## config.mk

```make
export PLATFORM = asap7
export DESIGN_NAME = button_events
export DESIGN_NICKNAME = d
export VERILOG_FILES = /design/src/rtl/button_events.sv
export SDC_FILE = /design/constraint.sdc
export NUM_CORES = 1
export LEC_CHECK = 0
export BUFFER_PORTS_ARGS = -buffer_cell BUFx2_ASAP7_75t_R
export CAP_MARGIN = 10
export CORE_ASPECT_RATIO = 1.1
export CORE_MARGIN = 2
export CORE_UTILIZATION = 60
export CORNER = TC
export DETAILED_ROUTE_END_ITERATION = 10
export HOLD_SLACK_MARGIN = 2.0
export PLACE_DENSITY = 0.81
export REMOVE_ABC_BUFFERS = 1
export SLEW_MARGIN = 20
export SYNTH_ARGS = -nofsm -noshare
export SYNTH_HDL_FRONTEND = slang
export SYNTH_SLANG_ARGS = --single-unit
```

## constraint.sdc

```tcl
# times in ps, capacitances in fF
create_clock -name i_clock -period 765 [get_ports i_clock]
set_clock_uncertainty 10 [all_clocks]
set_input_delay 114.75 -clock i_clock [delete_from_list [all_inputs] [get_ports i_clock]]
set_output_delay 114.75 -clock i_clock [all_outputs]
set_load 1 [all_outputs]
```

## src/rtl/button_events.sv

```systemverilog
// Turns a debounced button level into one-cycle press/release/hold/repeat events
// and keeps a wrapping count of fire pulses (press or repeat).
module button_events #(
    parameter int HOLD_CYCLES   = 25_000_000,
    parameter int REPEAT_CYCLES = 5_000_000,
    parameter int CNT_W         = 25
) (
    input  logic       i_clock,
    input  logic       i_reset,
    input  logic       i_level,
    input  logic       i_enable,
    output logic       o_press,
    output logic       o_release,
    output logic       o_hold,
    output logic       o_repeat,
    output logic       o_fire,
    output logic       o_held,
    output logic [7:0] o_fire_count
);

    typedef enum logic [1:0] {
        ST_WAIT_LOW,
        ST_IDLE,
        ST_PRESSED,
        ST_HELD
    } state_t;

    localparam logic [CNT_W-1:0] HOLD_LAST   = CNT_W'(HOLD_CYCLES - 1);
    localparam logic [CNT_W-1:0] REPEAT_LAST = CNT_W'(REPEAT_CYCLES - 1);

    state_t           r_state;
    logic [CNT_W-1:0] r_timer;
    logic             r_press;
    logic             r_release;
    logic             r_hold;
    logic             r_repeat;
    logic             r_fire;
    logic             r_held;
    logic [7:0]       r_fire_count;

    logic w_active;
    logic w_hold_due;
    logic w_repeat_due;

    assign w_active     = (r_state == ST_PRESSED) || (r_state == ST_HELD);
    assign w_hold_due   = (r_timer == HOLD_LAST);
    assign w_repeat_due = (r_timer == REPEAT_LAST);

    // NOTE: every state and output register is written with <= so all of them
    // update together from the same pre-edge values, which keeps pulses aligned.
    always_ff @(posedge i_clock or posedge i_reset) begin
        if (i_reset) begin
            r_state      <= ST_WAIT_LOW;
            r_timer      <= '0;
            r_press      <= 1'b0;
            r_release    <= 1'b0;
            r_hold       <= 1'b0;
            r_repeat     <= 1'b0;
            r_fire       <= 1'b0;
            r_held       <= 1'b0;
            r_fire_count <= 8'd0;
        end else begin
            r_press  <= 1'b0;
            r_release <= 1'b0;
            r_hold   <= 1'b0;
            r_repeat <= 1'b0;
            r_fire   <= 1'b0;

            if (!i_enable) begin
                // Closing an open press with a release keeps press/release paired.
                r_release <= w_active;
                r_held    <= 1'b0;
                r_state   <= ST_WAIT_LOW;
                r_timer   <= '0;
            end else begin
                case (r_state)
                    ST_WAIT_LOW: begin
                        if (!i_level) begin
                            r_state <= ST_IDLE;
                        end
                    end
                    ST_IDLE: begin
                        if (i_level) begin
                            r_state      <= ST_PRESSED;
                            r_timer      <= '0;
                            r_press      <= 1'b1;
                            r_fire       <= 1'b1;
                            r_fire_count <= r_fire_count + 8'd1;
                        end
                    end
                    ST_PRESSED: begin
                        if (!i_level) begin
                            r_state   <= ST_IDLE;
                            r_timer   <= '0;
                            r_release <= 1'b1;
                        end else if (w_hold_due) begin
                            r_state <= ST_HELD;
                            r_timer <= '0;
                            r_hold  <= 1'b1;
                            r_held  <= 1'b1;
                        end else begin
                            r_timer <= r_timer + 1'b1;
                        end
                    end
                    ST_HELD: begin
                        if (!i_level) begin
                            r_state   <= ST_IDLE;
                            r_timer   <= '0;
                            r_release <= 1'b1;
                            r_held    <= 1'b0;
                        end else if (w_repeat_due) begin
                            r_timer      <= '0;
                            r_repeat     <= 1'b1;
                            r_fire       <= 1'b1;
                            r_fire_count <= r_fire_count + 8'd1;
                        end else begin
                            r_timer <= r_timer + 1'b1;
                        end
                    end
                    default: begin
                        r_state <= ST_WAIT_LOW;
                        r_timer <= '0;
                    end
                endcase
            end
        end
    end

    assign o_press      = r_press;
    assign o_release    = r_release;
    assign o_hold       = r_hold;
    assign o_repeat     = r_repeat;
    assign o_fire       = r_fire;
    assign o_held       = r_held;
    assign o_fire_count = r_fire_count;

endmodule

```

After elaboration in Yosys (flattened, before gate mapping)
Index checks and enable logic that the tools add are counted.

word-level totals
  flip-flop bits (word level) = 41

operators by class
  add/sub/neg operators = 2
  equality and inequality tests = 16
  mux-type cells = 38
  reduce and logical (&&, ||, !) cells = 9

operators with widths
  cell                                                   number
  two-way mux 25 bit                                     6
  one-hot mux 25 bit (3 select lines)                    1
  adder 25 x 1 -> 25 bit, second input constant          1
  == test 25 x 23 -> 1 bit, second input constant        1
  == test 25 bit, second input constant                  1
  two-way mux 8 bit                                      3
  two-way mux 1 bit                                      19
  one-hot mux 8 bit (2 select lines)                     1
  inequality test 3 bit, second input constant           5
  two-way mux 2 bit                                      5
  adder 8 x 1 -> 8 bit, second input constant            1
  inequality test 2 bit, second input constant           3
  one-hot mux 2 bit (3 select lines)                     1
  AND reduction 5 bit                                    1
  == test 2 bit, second input constant                   2
  inequality test 4 x 1 -> 1 bit, second input constant  1
  inequality test 4 bit, second input constant           1
  one-hot mux 1 bit (2 select lines)                     2
  AND reduction 4 bit                                    1
  OR reduction 2 bit                                     2
  inequality test 3 x 1 -> 1 bit, second input constant  1
  AND reduction 3 bit                                    1
  == test 2 x 1 -> 1 bit, second input constant          1
  logical NOT 2 bit                                      1
  3 further kinds                                        3

Longest topological paths before layout
Gate-level depths: netlist of run 1.

  word-level depth = 5
  gate-level depth with buffers = 7
  depth with buffers taken out = 6

Worst setup path after synthesis of run 1
No wires, ideal clock.

  kind = flip-flop to flip-flop
  start = register r_timer[3]
  end = register r_timer[24]
  library setup time = 18.7 ps
  data arrival time = 332.0 ps
  data required time = 736.3 ps
  setup slack = 404.2 ps
  cell stages (with the launch flop) = 8
  buffers on the path = 1
  clock period less this slack = 360.8 ps
  cells stage by stage = DFFASRHQNx1 > OR5x1 > OR4x1 > BUFx3 > OR5x1 > INVx2 > AND5x1 > AO21x2

between the ends
  cells in the longest elaborated chain, start to end = 5
  elaborated cells between the ends (all ways) = 9

RTL lines
  item                                                  RTL line  source
  from (decl)                                           32        logic [CNT_W-1:0] r_timer;
  from (signal assigned)                                102       r_timer <= r_timer + 1'b1;
  from (signal assigned)                                117       r_timer <= r_timer + 1'b1;
  adder 25 x 1 -> 25 bit, or another cell as far along  102, 117
  two-way mux 25 bit, on equally long branches          111, 96
  two-way mux 25 bit, on equally long branches          106, 92
  one-hot mux 25 bit (3 select lines) *                 76        case (r_state)
  two-way mux 25 bit *                                  69        if (!i_enable) begin

Every way passes the cells marked *; elsewhere a longest branch is shown, timed or not.
A chain may end at the register's enable or synchronous reset.

Worst setup path after layout of run 1
Same ends and word-level chain as after synthesis.

==> results of run 1 <==
-- power by group --
| part | internal (mW) | switching [mW] | total (mW) | leakage (nW) |
|---|---|---|---|---|
| sequential | 0.0484 | 0.00526 | 0.0537 | 6.21 |
| combinational | 0.0141 | 0.0168 | 0.0309 | 17.8 |
| clock | 0.0122 | 0.0211 | 0.0333 | 0.759 |
| total | 0.0747 | 0.0431 | 0.118 | 24.8 |
-- worst max-delay path, delay by kind of cell (launching register included) --
kind            cells  cell delay (ps)
flops               1               77
simple gates        4              248
buf+inv             1               18
compound gates      1               18
-- final timing paths --
| kind | start | endpoint | slack [ps] |
|---|---|---|---|
| max | r_timer[3]$_DFFE_PP0P_ | r_timer[24]$_DFFE_PP0P_ | 378 |
| min in group asynchronous | i_reset | o_hold$_DFF_PP0_ | 84 |
| min | r_timer[23]$_DFFE_PP0P_ | r_timer[23]$_DFFE_PP0P_ | 59 |
| max in group asynchronous | i_reset | r_timer[13]$_DFFE_PP0P_ | 557 |
| min reg2reg | r_timer[23]$_DFFE_PP0P_ | r_timer[23]$_DFFE_PP0P_ | 59 |
| max reg2reg | r_timer[3]$_DFFE_PP0P_ | r_timer[24]$_DFFE_PP0P_ | 378 |
-- cell type report --
class	count	area, um^2	area share (%)
well taps	54	1.57	4.24
repair buffers	19	1.41	3.80
multi-input cells	139	14.0	37.5
clock inverters	2	0.160	0.431
clock buffers	6	0.539	1.45
flip-flops and latches	41	15.5	41.8
tie cells	41	1.79	4.82
inverters	50	2.20	5.92
-- per-stage QoR --
step	worst slack (ps)	cell area, um^2	instances
CTS	383	37.2	352
floorplan	323	33.5	271
global route	374	37.2	352
finish	378	37.2	352
detailed placement	388	36.5	344
global placement	391	36.5	344
-- routing by layer --
layer	up-vias	track usage (%)
M1	890	-
M2	1270	11.3
M3	139	11.4
M4	16	1.20
M5	0	1.82
M6	0	0
M7	-	0
-- cell families (layout without fill, tap and decap cells) --
logic type / count (synthesis) / in the layout
AOI/OAI and AO/OA: 56 / 56
xor gates and xnor gates: 6 / 6
buffers and inverters: 59 / 77
DFF: 41 / 41
other: 1 / 41
and+or+nand+nor: 77 / 77
-- state kept, by name (all words and copies together), names as in the netlist --
name and cells:
o_held 1, o_fire 1, o_repeat 1, r_state 2
o_release 1, o_fire_count 8, o_hold 1, o_press 1
r_timer 25
-- cell usage in the layout (no fill, tap or decap), drive strengths merged --
cell / Yosys / routed
AND2: 5 / 5
DFFASRHQN: 41 / 41
AOI22: 1 / 1
XNOR2: 6 / 6
OA211: 1 / 1
AND3: 15 / 15
TIEHI: 1 / 41
NOR2: 12 / 12
NOR3: 1 / 1
OR4: 6 / 6
AO22: 1 / 1
AO221: 1 / 1
AND5: 6 / 6
OR5: 5 / 5
AO32: 4 / 4
AOI21: 6 / 6
AOI211: 1 / 1
INV: 50 / 52
OA21: 8 / 8
AO21: 32 / 32
NAND2: 3 / 3
OR2: 7 / 7
OR3: 7 / 7
BUF: 9 / 25
OAI21: 1 / 1
AND4: 10 / 10
==> results.cfg, run 1 <==
[status]
outcome = finished clean

[floorplanning]
row_count = 27
start_util_pct = 64.4
die_y_um = 11.7
core_um2 = 50.4
io_pins = 18
dieWidth_um = 11.0
dieArea_um2 = 129

[timing]
fmaxAchievable_ghz = 2.58
setup_violations = 0
post-route-period-util_pct = 50.6
tightest_slew_ps = 170
drv_slew = 0
tns_ps = 0
fin_crit_ps = 387
rsz0062_at_grt = no
hold_viol_final = 0
max-slew-margin-rel_pct = 46.7
whs_ps = 58.7

[pwr]
p_per_area_mw_per_mm2 = 3170
power.leakage_nw = 24.8
totalPowerFinal_uw = 118
ir_worst_vdd_uv = 819

[critical_path]
path_max_fanout = 10
reg2reg_depth = 6
cp-start-kind = register
critPathMaxStageDelay_ps = 77
critPathKind = register to register
end_kind = register
cp.required_ps = 797
path_cells = OR5x1, OR4x1, OR5x1, INVx2, AND5x1, AO21x2
crit_top_cell = OR5x1
slowest_stage = DFFASRHQNx1
cp.arrival_ps = 419

[routing]
m3WireLength_um = 291
remaining_drc_errors = 0
routed_wl_um = 548
antenna_left = 0
highest_layer = M5
wl_m2_um = 194
first_pass_iters = 4
wl_per_cell_um = 1.56
viasPerCell = 6.58
vias = 2315
drt_iter0_markers = 69
dr_wl_m4_um = 45

[synth]
synthFlopType = DFFASRHQNx1
ys_ff_latch = 41
synth_commonest_cells = INVx1 (49), DFFASRHQNx1 (41), AO21x1 (31)
yosys.area.top_type = DFFASRHQNx1
synthSimpleGateAreaFrac_pct = 22.7
synth_comb_area_leader = simple AND/OR/NAND/NOR gates
async_reset_ff_share_pct = 100
synth_compound_area_share_pct = 17.3
synthTopCellsByArea = DFFASRHQNx1 (48%), AO21x1 (8.4%), INVx1 (6.6%)
avgSynthCellArea_um2 = 0.135
synth_warnings = 1
synth_top_area_share_pct = 47.9
synth_xor_xnor_area_share_pct = 2.97
synth.distinct_cells = 29
seq_area_frac_synth_pct = 47.9
synth_adder_area_share_pct = 0
synthesis.area_um2 = 32.4
synth_most_common_cell = INVx1
synth_cells = 240

[clock_network]
insertion_delay_ps = 55
cts_buffer_depth = 2
cts-root-buf = BUFx2
cts_inserted_buffers = 5
ctsHoldBuffers = 0
cts.sinks = 41
h-tree-depth = 2
clk_pin_slew_ps = 36
cts_tree = done
post_cts_resized = 0
cts_setup_buffers = 0

[placed_design]
hpwl_um = 398
io_buffers = 17
gp_congestion = 0.531

[flow_run]
maxCapViolCount = 0

[global_routing]
grt_overflow_total = 0
grt_max_degree = 37
grtUsageTotal_pct = 5.33
grt_pass1_wl_um = 926
grt_pass1_vias = 2100

[layout]
fill_cells = 279
utilization_pct = 73.8
area_delta_synth_final_pct = 14.6
diodes = 0
drive_gt1_share_pct = 18.8
fin_nets = 301

[hold_path]
hold_path_class = register to register
hold_depth = 1
No activity file was read; power rests on OpenSTA's default activity.
==> inputs of run 2 (changes only) <==
- clock period: 765 -> 380 ps (I/O delays scaled with it)
==> run 2 against run 1 <==
Effect of this change: power grew 110%; final area grew 2.1%; clock power grew 140%; critical endpoint unchanged; highest routed layer unchanged.
==> results.cfg, run 2 (same netlist as run 1, synthesis figures left out) <==
[clock_network]
cts-root-buf = BUFx2
cts_tree = done
cts_setup_buffers = 0
cts.sinks = 41
h-tree-depth = 2
cts_buffer_depth = 2
ctsHoldBuffers = 0
clk_pin_slew_ps = 37
cts_inserted_buffers = 5
insertion_delay_ps = 54

[floorplanning]
dieWidth_um = 11.0
start_util_pct = 64.4
row_count = 27
dieArea_um2 = 129
die_y_um = 11.7
core_um2 = 50.4
io_pins = 18

[pwr]
seqPwrFrac_pct = 43.4
clkPwrFrac_pct = 31.4
netSwitchingPower_uw = 85.3
totalPowerFinal_uw = 249
p_int_uw = 164
combPwrFrac_pct = 25.2
power.leakage_nw = 26.5
ir_worst_vdd_uv = 1780
p_per_area_mw_per_mm2 = 6570
switching_share_pct = 34.2

[timing]
tightest_slew_ps = 130
rsz0062_at_grt = no
fmaxAchievable_ghz = 2.71
post-route-period-util_pct = 97.1
max-slew-margin-rel_pct = 59.3
drv_slew = 0
setup_violations = 0
fin_crit_ps = 369
whs_ps = 6.03
hold_viol_final = 0
tns_ps = 0

[global_routing]
grt_max_degree = 42
grt_overflow_total = 0
grtUsageTotal_pct = 5.46
grt_pass1_vias = 2107
grt_pass1_wl_um = 954

[critical_path]
path_cells = OR5x1, OR4x2, OR5x1, INVx2, AND5x1, AO21x2
cp.required_ps = 408
rr_startpoint = r_timer[4]$_DFFE_PP0P_
crit_top_cell = OR5x1
path_max_fanout = 10
cp-start-kind = register
cp.arrival_ps = 397
critPathLaunch = r_timer[4]$_DFFE_PP0P_
slowest_stage = DFFASRHQNx1
critPathMaxStageDelay_ps = 70
critPathKind = register to register
end_kind = register

[routing]
wl_per_cell_um = 1.58
highest_layer = M5
first_pass_iters = 4
dr_wl_m4_um = 47
wl_m2_um = 205
routed_wl_um = 566
remaining_drc_errors = 0
viasPerCell = 6.54
antenna_left = 0
vias = 2349
m3WireLength_um = 295
drt_iter0_markers = 103

[hold_path]
hold_path_class = primary input to register
hp-start = i_enable

[layout]
utilization_pct = 75.3
layout_commonest_cell = INVx1
fin_nets = 308
drive_gt1_share_pct = 21.0
stdcell_count = 359
largest_reg_flops = 25
final_cell_mix = INVx1 (49), DFFASRHQNx1 (41), TIEHIx1 (41)
fill_cells = 280
area_delta_synth_final_pct = 17.0
ff_latch_area_um2 = 15.5
multi_input_area_um2 = 14.0
regMostFlops = r_timer
diodes = 0

[placed_design]
dp_cells = 351
hpwl_um = 426
gp_congestion = 0.532
io_buffers = 17

[status]
outcome = finished clean

[flow_run]
maxCapViolCount = 0
run 2: through the flow:
step,worst slack (ps),cell area [um^2]
after floorplan,-62.0,33.5
after CTS,1.98,37.9
final,11.0,38.0
after global routing,5.09,38.0
after detailed placement,9.54,37.1
after global placement,13.3,37.1
run 2: final cells by class:
class                           count  area share, %
Clock buffer                        8           2.23
Timing Repair Buffer               26           5.34
Sequential cell                    41           41.0
Multi-Input combinational cell    139           36.8
Tap cell                           54           4.15
Tie cell                           41           4.73
Inverter                           50           5.80
run 2: worst max-delay path, delay by kind of cell, from the launching register on:
family                 cells  cell delay, ps
AOI/OAI and AO/OA          1              17
buffers and inverters      1              18
DFF                        1              70
and+or+nand+nor            4             235
run 2: worst paths after layout:
| path | slack (ps) | depth (start not counted) | end |
|---|---|---|---|
| max | 11 | 6 | r_timer[24]$_DFFE_PP0P_ |
| min | 6 | 2 | o_held$_DFFE_PP0P_ |
| max reg2reg | 11 | 6 | r_timer[24]$_DFFE_PP0P_ |
| min reg2reg | 62 | 1 | r_timer[23]$_DFFE_PP0P_ |
| max in group asynchronous | 296 | 3 | r_timer[24]$_DFFE_PP0P_ |
| min in group asynchronous | 24 | 3 | r_state[0]$_DFFE_PP0P_ |
run 2: layer usage:
layer	track usage, %	vias up
M4	1.45	13
M2	11.7	1291
M1	-	904
M5	1.73	0
M7	0	-
M3	11.5	141
M6	0	0
run 2: what timing repair did:
item | in CTS | in global routing
setup endpoints to repair | 0 | 1
gates resized for setup | 0 | 1
hold endpoints to repair | 0 | 0
run 2: power groups by stage:
stage	clock network, mW	registers [mW]	logic (mW)
after floorplan	0	0.110	0.0448
after global placement	0	0.111	0.0622
after detailed placement	0	0.112	0.0634
after CTS	0.0785	0.108	0.0638
after global routing	0.0823	0.109	0.0665
final	0.0783	0.108	0.0628
==> inputs of run 3 (changes only) <==
- CELL_PAD_IN_SITES_DETAIL_PLACEMENT: not set -> 1
- CELL_PAD_IN_SITES_GLOBAL_PLACEMENT: not set -> 1
- CORE_UTILIZATION: 60 -> 48
- PLACE_DENSITY: 0.81 -> not set
- PLACE_DENSITY_LB_ADDON: not set -> 0.1
==> run 3 against run 2 <==
Effect of this change: via count shrank 1.2%; register-to-register slack is essentially flat; first-iteration DRC count shrank 87%; routed wire length grew 12%; utilization shrank 17 points; worst hold slack gained 3.1 ps; final area grew 0.35%; power shrank 7.1%; maximum frequency is essentially flat; flip-flop and latch count is the same.
==> results.cfg, run 3 (same netlist as run 1, synthesis figures left out) <==
[status]
outcome = finished clean

[pwr]
ir_worst_vdd_uv = 1690
totalPowerFinal_uw = 232
power.leakage_nw = 26.4
p_per_area_mw_per_mm2 = 6080

[flow_run]
maxCapViolCount = 0

[timing]
rsz0062_at_grt = no
tns_ps = 0
hold_viol_final = 0
post-route-period-util_pct = 97.1
fin_ws_ps = 10.9
drv_slew = 0
tightest_slew_ps = 127
max-slew-margin-rel_pct = 60.2
fmaxAchievable_ghz = 2.71
fin_crit_ps = 369
setup_violations = 0
whs_ps = 9.12

[layout]
regMostFlops = r_timer
drive_gt1_share_pct = 21.2
ff_latch_area_um2 = 15.5
utilization_pct = 58.5
fin_nets = 310
stdcell_count = 369
layout_commonest_cell = INVx1
final_cell_mix = INVx1 (49), DFFASRHQNx1 (41), TIEHIx1 (41)
largest_reg_flops = 25
area_delta_synth_final_pct = 17.4
diodes = 0
stdcell_area_um2 = 38.1
fill_cells = 505
multi_input_area_um2 = 14.0

[clock_network]
cts_buffer_depth = 2
post_cts_resized = 0
insertion_delay_ps = 54
cts-root-buf = BUFx2
cts.sinks = 41
cts_inserted_buffers = 5
h-tree-depth = 2
cts_setup_buffers = 0
cts_tree = done
clk_pin_slew_ps = 37
ctsHoldBuffers = 0

[global_routing]
grtUsageTotal_pct = 5.19
use_m3_pct = 11.2
gr-max-usage-layer = M3
grt.m4_usage_pct = 1.06
grt_overflow_total = 0
grt_pass1_vias = 2241
grt_max_degree = 42
grt_use_m2_pct = 11.1
grt_pass1_wl_mm = 1.04

[floorplanning]
io_pins = 18
row_count = 31
start_util_pct = 49.8
dieWidth_um = 11.8
dieArea_um2 = 149
die_y_um = 12.6
core_um2 = 65.1

[critical_path]
cp.arrival_ps = 398
path_cells = OR5x1, OR4x1, OR5x1, INVx2, AND5x1, AO21x2
crit_top_cell = OR5x1
path_max_fanout = 6
slowest_stage = DFFASRHQNx1
cp.required_ps = 409
end_kind = register
critPathKind = register to register
critPathMaxStageDelay_ps = 77
cp-start-kind = register

[routing]
remaining_drc_errors = 0
routed_wl_um = 633
antenna_left = 0
m3WireLength_um = 337
wl_per_cell_um = 1.72
wl_m2_um = 238
vias = 2320
dr_wl_m4_um = 41
drt_iter0_markers = 13
viasPerCell = 6.29
first_pass_iters = 3

[placed_design]
io_buffers = 17
gp_congestion = 0.537
dp_cells = 361
place_area_um2 = 37.5
post-place-ws_ps = 21.2
hpwl_um = 471

[hold_path]
hold_path_class = primary input to register
-- run 3: worst paths after layout --
check | endpoint | slack, ps | cells past startpoint | from
worst min register to register | r_timer[23]$_DFFE_PP0P_ | 58 | 1 | r_timer[23]$_DFFE_PP0P_
worst max register to register | r_timer[24]$_DFFE_PP0P_ | 11 | 6 | r_timer[1]$_DFFE_PP0P_
max in group asynchronous | r_timer[13]$_DFFE_PP0P_ | 296 | 3 | i_reset
min in group asynchronous | o_held$_DFFE_PP0P_ | 28 | 3 | i_reset
worst max-delay path | r_timer[24]$_DFFE_PP0P_ | 11 | 6 | r_timer[1]$_DFFE_PP0P_
worst min-delay path | o_held$_DFFE_PP0P_ | 9 | 2 | i_enable
-- run 3: layout make-up --
| cell class | instances | area share [%] |
|---|---|---|
| tie | 41 | 4.71 |
| sequential | 41 | 40.8 |
| tap | 62 | 4.75 |
| multi-input combinational | 139 | 36.6 |
| inverter | 50 | 5.78 |
| clock buffer | 8 | 1.53 |
| timing repair buffer | 28 | 5.78 |
-- run 3: routing by layer --
layer / vias to the layer above / share of wire (%)
M7: - / 0
M6: 0 / 0
M5: 0 / 2.4
M4: 11 / 6.5
M3: 106 / 53
M2: 1295 / 38
M1: 908 / -
-- run 3: where the power goes --
group	internal [mW]	leakage [nW]	switching, mW
registers	0.0977	6.21	0.0109
clock network	0.0211	0.546	0.0392
logic	0.0285	19.7	0.0342
-- run 3: critical path: cells and delay by family, from the launching register on --
| kind | cells | cell delay, ps |
|---|---|---|
| flip-flops | 1 | 77 |
| AND/OR/NAND/NOR | 4 | 227 |
| buffers and inverters | 1 | 20 |
| AO/OA/AOI/OAI | 1 | 18 |
